`config.mk`:
```
export PLATFORM = asap7
export DESIGN_NAME = fft_stage_sequencer
export DESIGN_NICKNAME = d
export VERILOG_FILES = /design/src/rtl/fft_stage_sequencer.sv
export SDC_FILE = /design/constraint.sdc
export NUM_CORES = 1
export LEC_CHECK = 0
export BUFFER_PORTS_ARGS = -buffer_cell BUFx2_ASAP7_75t_R
export CAP_MARGIN = 40
export CELL_PAD_IN_SITES_DETAIL_PLACEMENT = 0
export CELL_PAD_IN_SITES_GLOBAL_PLACEMENT = 1
export CORE_ASPECT_RATIO = 1.1
export CORE_MARGIN = 1.2
export CORE_UTILIZATION = 30
export CORNER = BC
export DETAILED_ROUTE_END_ITERATION = 16
export PLACE_DENSITY = 0.63
export SLEW_MARGIN = 25
export SYNTH_ARGS = -nofsm -noshare
export SYNTH_HDL_FRONTEND = slang
export SYNTH_SLANG_ARGS = --single-unit
```
`constraint.sdc`:
```
# times in ps, capacitances in fF
create_clock -name i_clk -period 240 [get_ports i_clk]
set_input_delay 36 -clock i_clk [delete_from_list [all_inputs] [get_ports i_clk]]
set_output_delay 36 -clock i_clk [all_outputs]
set_load 0.5 [all_outputs]
```
`src/rtl/fft_stage_sequencer.sv`:
```
// fft_stage_sequencer: control sequencer for a 16-point radix-2 DIT FFT.
// Walks 4 stages x 8 butterflies, then waits BFLY_LAT cycles per stage.
// Ports:
//   i_clk, i_rst_n (async active-low), i_start, i_stall
//   o_busy, o_bfly_en, o_stage[1:0], o_addr_a[3:0], o_addr_b[3:0],
//   o_twiddle_idx[2:0], o_stage_done, o_done
//   o_cycles[7:0] only when FFT_SEQ_PERF_EN is defined
// Parameters: DIV_LOG2 (0..3) strobe divider, BFLY_LAT (1..15) drain.
`timescale 1ns/1ps
module fft_stage_sequencer #(
  parameter int DIV_LOG2 = 1,
  parameter int BFLY_LAT = 3
) (
  input  logic       i_clk,
  input  logic       i_rst_n,
  input  logic       i_start,
  input  logic       i_stall,
  output logic       o_busy,
  output logic       o_bfly_en,
  output logic [1:0] o_stage,
  output logic [3:0] o_addr_a,
  output logic [3:0] o_addr_b,
  output logic [2:0] o_twiddle_idx,
  output logic       o_stage_done,
  output logic       o_done
`ifdef FFT_SEQ_PERF_EN
  ,
  output logic [7:0] o_cycles
`endif
);

  typedef enum logic [1:0] {
    IDLE  = 2'd0,
    RUN   = 2'd1,
    DRAIN = 2'd2,
    DONE  = 2'd3
  } state_t;

  localparam logic [2:0] PRE_MAX = 3'((1 << DIV_LOG2) - 1);
  localparam logic [3:0] LAT_MAX = 4'(BFLY_LAT - 1);

  state_t     state;
  state_t     state_n;
  logic [1:0] stage;
  logic [1:0] stage_n;
  logic [2:0] k;
  logic [2:0] k_n;
  logic [2:0] pre;
  logic [2:0] pre_n;
  logic [3:0] drain;
  logic [3:0] drain_n;
  logic [3:0] addr_a;
  logic [3:0] addr_b;
  logic [2:0] tw;
  logic [10:0] gen;

  logic strobe;
  logic drain_end;

  // Butterfly operands for stage s, index kk.
  // Packed as {addr_a, addr_b, twiddle}.
  function automatic logic [10:0] bfly_addr(
    input logic [1:0] s,
    input logic [2:0] kk
  );
    logic [3:0] span;
    logic [3:0] grp;
    logic [3:0] pos;
    logic [3:0] a;
    logic [3:0] b;
    logic [2:0] t;
    span = 4'd1 << s;
    grp  = {1'b0, kk} >> s;
    pos  = {1'b0, kk} & (span - 4'd1);
    a    = ((grp << s) << 1) + pos;
    b    = a + span;
    t    = pos[2:0] << (2'd3 - s);
    return {a, b, t};
  endfunction

  assign strobe    = (state == RUN) && !i_stall
                  && (pre == PRE_MAX);
  assign drain_end = (state == DRAIN)
                  && (drain == LAT_MAX);

  // State register
  always_ff @(posedge i_clk or negedge i_rst_n) begin
    if (!i_rst_n) begin
      state <= IDLE;
    end else begin
      state <= state_n;
    end
  end

  // Next-state logic
  always_comb begin
    state_n = state;
    unique case (state)
      IDLE: begin
        if (i_start) state_n = RUN;
      end
      RUN: begin
        if (strobe && (k == 3'd7)) state_n = DRAIN;
      end
      DRAIN: begin
        if (drain_end) begin
          state_n = (stage == 2'd3) ? DONE : RUN;
        end
      end
      DONE: begin
        state_n = IDLE;
      end
      default: state_n = IDLE;
    endcase
  end

  // Counter next values
  always_comb begin
    stage_n = stage;
    k_n     = k;
    pre_n   = pre;
    drain_n = drain;
    unique case (state)
      IDLE: begin
        if (i_start) begin
          stage_n = 2'd0;
          k_n     = 3'd0;
          pre_n   = 3'd0;
          drain_n = 4'd0;
        end
      end
      RUN: begin
        drain_n = 4'd0;
        if (!i_stall) begin
          pre_n = (pre == PRE_MAX) ? 3'd0
                                   : pre + 3'd1;
        end
        // k wraps to 0 after the last butterfly
        if (strobe) k_n = k + 3'd1;
      end
      DRAIN: begin
        drain_n = drain + 4'd1;
        if (drain_end) begin
          drain_n = 4'd0;
          k_n     = 3'd0;
          pre_n   = 3'd0;
          if (stage != 2'd3) stage_n = stage + 2'd1;
        end
      end
      DONE: begin
        stage_n = 2'd0;
        k_n     = 3'd0;
        pre_n   = 3'd0;
        drain_n = 4'd0;
      end
      default: begin
        stage_n = 2'd0;
        k_n     = 3'd0;
        pre_n   = 3'd0;
        drain_n = 4'd0;
      end
    endcase
  end

  // Addresses are generated from the next stage/k so the
  // registered values line up with the strobe cycle.
  assign gen = bfly_addr(stage_n, k_n);

  always_ff @(posedge i_clk or negedge i_rst_n) begin
    if (!i_rst_n) begin
      stage  <= 2'd0;
      k      <= 3'd0;
      pre    <= 3'd0;
      drain  <= 4'd0;
      addr_a <= 4'd0;
      addr_b <= 4'd0;
      tw     <= 3'd0;
    end else begin
      stage  <= stage_n;
      k      <= k_n;
      pre    <= pre_n;
      drain  <= drain_n;
      addr_a <= gen[10:7];
      addr_b <= gen[6:3];
      tw     <= gen[2:0];
    end
  end

`ifdef FFT_SEQ_PERF_EN
  logic [7:0] cycles;

  always_ff @(posedge i_clk or negedge i_rst_n) begin
    if (!i_rst_n) begin
      cycles <= 8'd0;
    end else if (state == IDLE) begin
      if (i_start) cycles <= 8'd0;
    end else if (cycles != 8'hFF) begin
      cycles <= cycles + 8'd1;
    end
  end

  assign o_cycles = cycles;
`endif

  // Output logic
  always_comb begin
    o_busy        = (state != IDLE);
    o_bfly_en     = strobe;
    o_stage       = stage;
    o_addr_a      = addr_a;
    o_addr_b      = addr_b;
    o_twiddle_idx = tw;
    o_stage_done  = drain_end;
    o_done        = (state == DONE);
  end

endmodule
```
==> results of run 1 <==
-- state kept, by name (all words and copies together), names as in the netlist --
register and count:
k 3, pre 3, state 2, o_twiddle_idx 3
drain 4, o_addr_a 4, o_stage 2, o_addr_b 4
-- final timing paths --
| path | endpoint | slack, ps | depth (start not counted) |
|---|---|---|---|
| min in group i_clk | pre[0] | 19 | 3 |
| min | drain[1] | 4 | 1 |
| max | o_addr_a[2] | 20 | 7 |
| min reg2reg | pre[1] | 47 | 1 |
| max in group asynchronous | k[1] | 214 | 1 |
| max reg2reg | o_addr_a[2] | 20 | 7 |
-- final cells by class --
cell class / instances / share of cell area
timing repair buffer: 22 / 0.06987
clock buffer: 3 / 0.009357
tie: 25 / 0.04679
clock inverter: 1 / 0.003743
sequential: 25 / 0.4055
inverter: 27 / 0.05427
multi-input combinational: 77 / 0.3356
tap: 60 / 0.07486
-- synth_stat cells, types with 3 or more instances --
master	number	area share
OR3x1	5	0.022
DFFASRHQNx1	25	0.49
AO21x1	12	0.054
AND4x1	4	0.021
NAND2x1	4	0.018
INVx2	4	0.012
BUFx6f	3	0.022
AND2x2	6	0.027
OA21x2	10	0.052
OAI21x1	4	0.024
AO221x1	3	0.022
AND3x1	9	0.040
INVx1	22	0.049
BUFx3	4	0.018
-- kinds of logic after synthesis --
kind of cell	after synthesis
buffers and inverters	35
other	1
DFF	25
AOI/OAI and AO/OA	35
and+or+nand+nor	41
xor gates and xnor gates	1
-- per-stage QoR --
step | worst slack [ps] | utilization
after floorplan | 36.53 | -
after global placement | 29.69 | 0.3740
after detailed placement | 27.01 | 0.3740
after CTS | 17.91 | 0.3790
after global routing | 10.17 | 0.3790
final | 20.35 | 0.3790
-- metal layers --
metal  track usage  routed length [µm]  up-vias
M7               0                   0        -
M6               0                   0        0
M5         0.01449                  10        0
M4         0.01348                  30       16
M3         0.07554                 167       83
M2         0.09514                 145      772
M1               -                   -      518
-- power groups by stage --
stage / Clock (µW) / Combinational [µW] / Sequential, µW
global route: 78.6 / 266 / 206
global placement: 0 / 253 / 207
detailed placement: 0 / 252 / 208
CTS: 75.4 / 253 / 204
floorplan: 0 / 259 / 182
finish: 72.3 / 251 / 204
==> impl_results.md, run 1 <==
* Switch Pwr at 218.3 µW
* Clock transition at path regs at 33 ps
* Gr usage total at 0.04052
* Placed Area at 23.07 µm²
* Static Leak at 0.01096 µW
* Fraction of layout cells with a size suffix above 1 at 0.3222
* Synth Cell Area at 19.49 µm²
* Max cap viols at 0
* Delay-heaviest family, CP: simple AND/OR/NAND/NOR gates
* Vias per inst at 5.788
* Distinct cells, synth at 31
* CP Launch Point: drain[0]
* Syn avg cell area at 0.1413 µm²
* Total Power at 526.7 µW
* Pwr dens at 22530 nW/µm²
* Accumulated negative setup slack at 0 ps
* Combinational Power Share at 0.476
* CTS root buffer: BUFx2
* Resized Gates After CTS at 0
* Critical path class: reg2reg
* Area grow syn2layout at 19.90%
* Final Critical Period at 219.7 ps
* ANT nets after route at 0
* Vias in the first global route at 1210
* Placer Congestion at 0.5451
* DRC viols at 0
* First-pass GRT wire length at 581 µm
* Slowest CP cell: DFFASRHQNx1
* Crit-path cells: INVx2 -> OR4x1 -> AO22x1 -> OR3x2 -> INVx3 -> AND3x1 -> AO21x2
* Flop pwr share at 0.386
* Internal Power at 308.3 µW
* Area share of and/or/nand/nor cells after synthesis at 0.2034
* Io pins at 21
* Final worst path period share at 0.9152
* Final setup fails at 0
* Max-slew violation count at 0
* CTS tree: built
* Post-Route WL at 354 µm
* Clock power share at 0.137
* Filler cell count in the final layout at 314
* TritonCTS buffer count at 3
* Antenna cells at 0
* Post-synth ARST share at 1.000
* Final non-filler cell total at 240
* Detailed-route via count at 1389
* Clock Latency Late Sink at 39 ps
* Die area at 109.5 µm²
* RSZ-0062 raised after global routing: no
* Seq cells post-synth at 25
* Clk_skew at 4.674 ps
* CP startpoint kind: flop
* Largest net degree at the start of global routing at 26
* Worst path bufs/invs at 2
* Starting DRT DRC Count at 44
* Dpl cells at 236
* Core region area at 61.67 µm²
* Cell row count at 30
* Slew HR at 0.7398
* Post-CTS setup buffer count at 0
* Initial Utilization at 0.3161
* Worst hold path type: in2async
* Status: finished, final reports clean
* Die H at 10.85 µm
* VDD IR-drop max at 4.075 mV
* Ys flop type: DFFASRHQNx1
* # port buffers at 20
* Drt wl/cell at 1.475 µm
* First-pass DRT Iterations at 2
* WP data required at 267 ps
* Complex-gate fraction of the synthesized area at 0.1907
* Adder-cell share of the synthesized area at 0
* Largest family of logic cells by synthesized area: simple AND/OR/NAND/NOR gates
* Seq/Total Area, Yosys at 0.4862
* Most frequent cells in the layout: DFFASRHQNx1 (25), TIEHIx1 (25), BUFx2 (23), INVx1 (22), AO21x1 (12)
* XOR/XNOR Fraction of Synth Area at 0.008227
* Die X at 10.09 µm
* Total Nets Final at 185
* Fin. Hold Viols at 0
* Clk buf depth at 2
* CP max FO at 9
* Critical path's largest stage delay at 58 ps
* Final Cell Area at 23.37 µm²
* Max Clk Rate at 4553 MHz
* Total grt overflow at 0
* CP arrival at 246 ps
* Clock sink count at 25
* Multi-input gate area at 7.844 µm²
* CTS H-tree depth at 1
* Dpl hpwl at 264.1 µm
* Ys Warns at 1
* FF-to-FF Start: drain[0]
* Type of destination of the critical path: flop
* Storage element area at 9.477 µm²
* Switching Share at 0.4145
* Cell count after synthesis at 138
* Slew @ Worst Pin at 83.28 ps
* Fin Hold WS at 3.890 ps
* Cts-stage hold buffer count at 0
Power figures use the tool's default switching activity.
==> run 2: changes to the inputs <==
--- a/config.mk
+++ b/config.mk
@@ -5,6 +5,7 @@
 export SDC_FILE = /design/constraint.sdc
 export NUM_CORES = 1
 export LEC_CHECK = 0
+export ABC_AREA = 1
 export BUFFER_PORTS_ARGS = -buffer_cell BUFx2_ASAP7_75t_R
 export CAP_MARGIN = 40
 export CELL_PAD_IN_SITES_DETAIL_PLACEMENT = 0
==> impl_results.md, run 2 <==
* Vias per inst at 4.975 (-14%)
* Pwr dens at 18930 nW/µm² (-16%)
* Post-Route WL at 343 µm (-3.1%)
* Largest net degree at the start of global routing at 26 (unchanged)
* Starting DRT DRC Count at 20 (-55%)
* Die area at 117.9 µm² (+7.7%)
* Synth top area cells: DFFASRHQNx1 (44%), INVx1 (7.1%), NAND2x1 (6.9%)
* Fin. Hold Viols at 0 (unchanged)
* Clock transition at path regs at 36 ps (+2 ps)
* CP Launch Point: state[1]
* Cell taking the most area after synthesis: DFFASRHQNx1
* Distinct cells, synth at 24 (-23%)
* Placer Congestion at 0.5206 (-4.5%)
* Gr usage total at 0.03724 (-0.003277)
* Die X at 10.46 µm (+3.8%)
* Post-Place Setup Slack at 23.02 ps (-3.993 ps)
* Slew @ Worst Pin at 83.84 ps (+0.5668 ps)
* Vias in the first global route at 1256 (+3.8%)
* Commonest cells post-synth: INVx1 (35), DFFASRHQNx1 (25), NAND2x1 (17)
* Switch Pwr at 240.4 µW (+10%)
* DRC viols at 0 (unchanged)
* Seq cells post-synth at 25 (unchanged)
* Final setup fails at 0 (unchanged)
* Worst hold path type: in2async
* Internal Power at 259.3 µW (-16%)
* Post-synth ARST share at 1.000 (unchanged)
* Worst path bufs/invs at 3 (+1)
* Ys flop type: DFFASRHQNx1
* RR Endpoint: o_addr_b[1]
* WP data required at 204 ps (-63 ps)
* Critical path class: reg2out
* Status: finished, final reports clean
* Synth top area share at 0.4416 (-0.04459)
* Slew HR at 0.7380 (-0.001771)
* WP depth at 5 (-2)
* CTS root buffer: BUFx2
* Slowest CP cell: DFFASRHQNx1
* RSZ-0062 raised after global routing: no
* First-pass GRT wire length at 572 µm (-1.5%)
* Ys Warns at 1 (unchanged)
* Io pins at 21 (unchanged)
* Cell count after synthesis at 162 (+17%)
* Multi-input gate area at 9.652 µm² (+23%)
* VDD IR-drop max at 4.004 mV (-1.7%)
* Clk buf depth at 2 (unchanged)
* Combinational Power Share at 0.528 (+0.052)
* Switching Share at 0.4811 (+0.06660)
* Fraction of layout cells with a size suffix above 1 at 0.2594 (-0.06279)
* Resized Gates After CTS at 0 (unchanged)
* Flop pwr share at 0.323 (-0.063)
* Clock Latency Late Sink at 38 ps (about the same)
* Final Critical Period at 223.2 ps (+3.569 ps)
* CP max FO at 8 (-1)
* Clock power share at 0.149 (+0.012)
* Total Power at 499.7 µW (-5.1%)
* Syn avg cell area at 0.1325 µm² (-6.2%)
* Max Clk Rate at 4480 MHz (-1.6%)
* Cell row count at 32 (+6.7%)
* Antenna cells at 0 (unchanged)
* CTS H-tree depth at 1 (unchanged)
* CTS tree: built
* ANT nets after route at 0 (unchanged)
* Type of destination of the critical path: primary output
* Detailed-route via count at 1373 (-1.2%)
* Final worst path period share at 0.9301 (+0.01487)
* TritonCTS buffer count at 3 (unchanged)
* R2R depth at 9 (+2)
* CP arrival at 187 ps (-59 ps)
* Most used cell, CP: INVx2
* Die H at 11.27 µm (+3.8%)
* FF-to-FF Start: state[0]
* Core region area at 69.05 µm² (+12%)
* Area grow syn2layout at 23.03%
* Storage element area at 9.477 µm² (unchanged)
* # port buffers at 20 (unchanged)
* Max-slew violation count at 0 (unchanged)
* Post-CTS setup buffer count at 0 (unchanged)
* Static Leak at 0.01258 µW (+15%)
* Dpl hpwl at 279.2 µm (+5.7%)
* Max cap viols at 0 (unchanged)
* Filler cell count in the final layout at 374 (+19%)
* Total grt overflow at 0 (unchanged)
* Crit-path cells: INVx2 -> NOR2x2 -> NAND3x1 -> INVx2 -> BUFx2
* Seq/Total Area, Yosys at 0.4416 (-0.04459)
* Initial Utilization at 0.3108 (-0.005256)
* Most frequent cells in the layout: INVx1 (35), DFFASRHQNx1 (25), TIEHIx1 (25), BUFx2 (23), NAND2x1 (17)
* Crit path to: o_bfly_en
* Clk_skew at 4.190 ps (-0.4843 ps)
* Delay-heaviest family, CP: flip-flops
* Cts-stage hold buffer count at 0 (unchanged)
* Clock sink count at 25 (unchanged)
* Final Worst Setup Slack at 16.78 ps (-3.569 ps)
* Synth Cell Area at 21.46 µm² (+10%)
* Commonest non-fill, non-tap cell in the layout: INVx1
* Total Nets Final at 217 (+17%)
* Cell with the most instances after synthesis: INVx1
* CP startpoint kind: flop
* First-pass DRT Iterations at 2 (unchanged)
* Accumulated negative setup slack at 0 ps (unchanged)
* R2R Setup Slk at 27 ps (+6 ps)
* Drt wl/cell at 1.243 µm (-16%)
* Critical path's largest stage delay at 60 ps (+3 ps)
-- run 2: cell types whose count changed after synthesis, moves of 7 or more --
| cell | delta |
|---|---|
| OAI21x1 | +7 |
| OA21x2 | -8 |
| INVx1 | +13 |
| AOI21x1 | +11 |
| NAND2x1 | +13 |
| NOR2x1 | +10 |
-- run 2: cells by family (layout without fill, tap and decap cells) --
family / Yosys count / after routing / synth area share
AO/OA/AOI/OAI: 37 / 37 / 0.1882
XOR/XNOR: 1 / 1 / 0.007473
buffers and inverters: 45 / 71 / 0.1067
flip-flops: 25 / 25 / 0.4416
other: 1 / 25 / 0.002038
AND/OR/NAND/NOR: 53 / 53 / 0.2541
-- run 2: power groups by stage --
stage          Combinational, µW  Clock [µW]  Sequential (µW)
2_1_floorplan                211           0              162
3_3_place_gp                 237           0              175
3_5_place_dp                 236           0              175
4_1_cts                      236        77.9              171
5_1_grt                      279        82.7              163
6_report                     264        74.3              161
-- run 2: worst min-delay path by stage --
stage                        start          endpoint  slack, ps
final                      i_rst_n  o_twiddle_idx[1]          3
after global routing       i_rst_n       o_addr_a[2]          2
after CTS                  i_rst_n  o_twiddle_idx[1]          4
after detailed placement  drain[3]          drain[3]         52
after global placement    drain[3]          drain[3]         51
after floorplan            i_rst_n          drain[0]         19
-- run 2: metal layers --
layer | vias up | wire, µm | GRT usage
M4 | 12 | 16 | 0.007145
M5 | 0 | 17 | 0.02043
M2 | 757 | 151 | 0.08887
M3 | 37 | 159 | 0.06672
M7 | - | 0 | 0
M6 | 0 | 0 | 0
M1 | 567 | - | -
-- run 2: cell type report --
class / instances / area share
Tie cell: 25 / 0.04141
Multi-Input combinational cell: 91 / 0.3655
Sequential cell: 25 / 0.3589
Inverter: 43 / 0.07841
Clock inverter: 1 / 0.003865
Clock buffer: 3 / 0.008283
Tap cell: 64 / 0.07068
Timing Repair Buffer: 24 / 0.07289
-- run 2: stage by stage --
stage / cells / util / hold slack (ps) / instance area, µm²
6_report: 276 / 0.3824 / 3.230 / 26.40
5_1_grt: 276 / 0.3824 / 2.282 / 26.40
4_1_cts: 273 / 0.3769 / 3.861 / 26.03
3_5_place_dp: 269 / 0.3723 / 51.57 / 25.70
3_3_place_gp: 269 / 0.3723 / 51.37 / 25.70
2_1_floorplan: 186 / - / 19.10 / 22.51
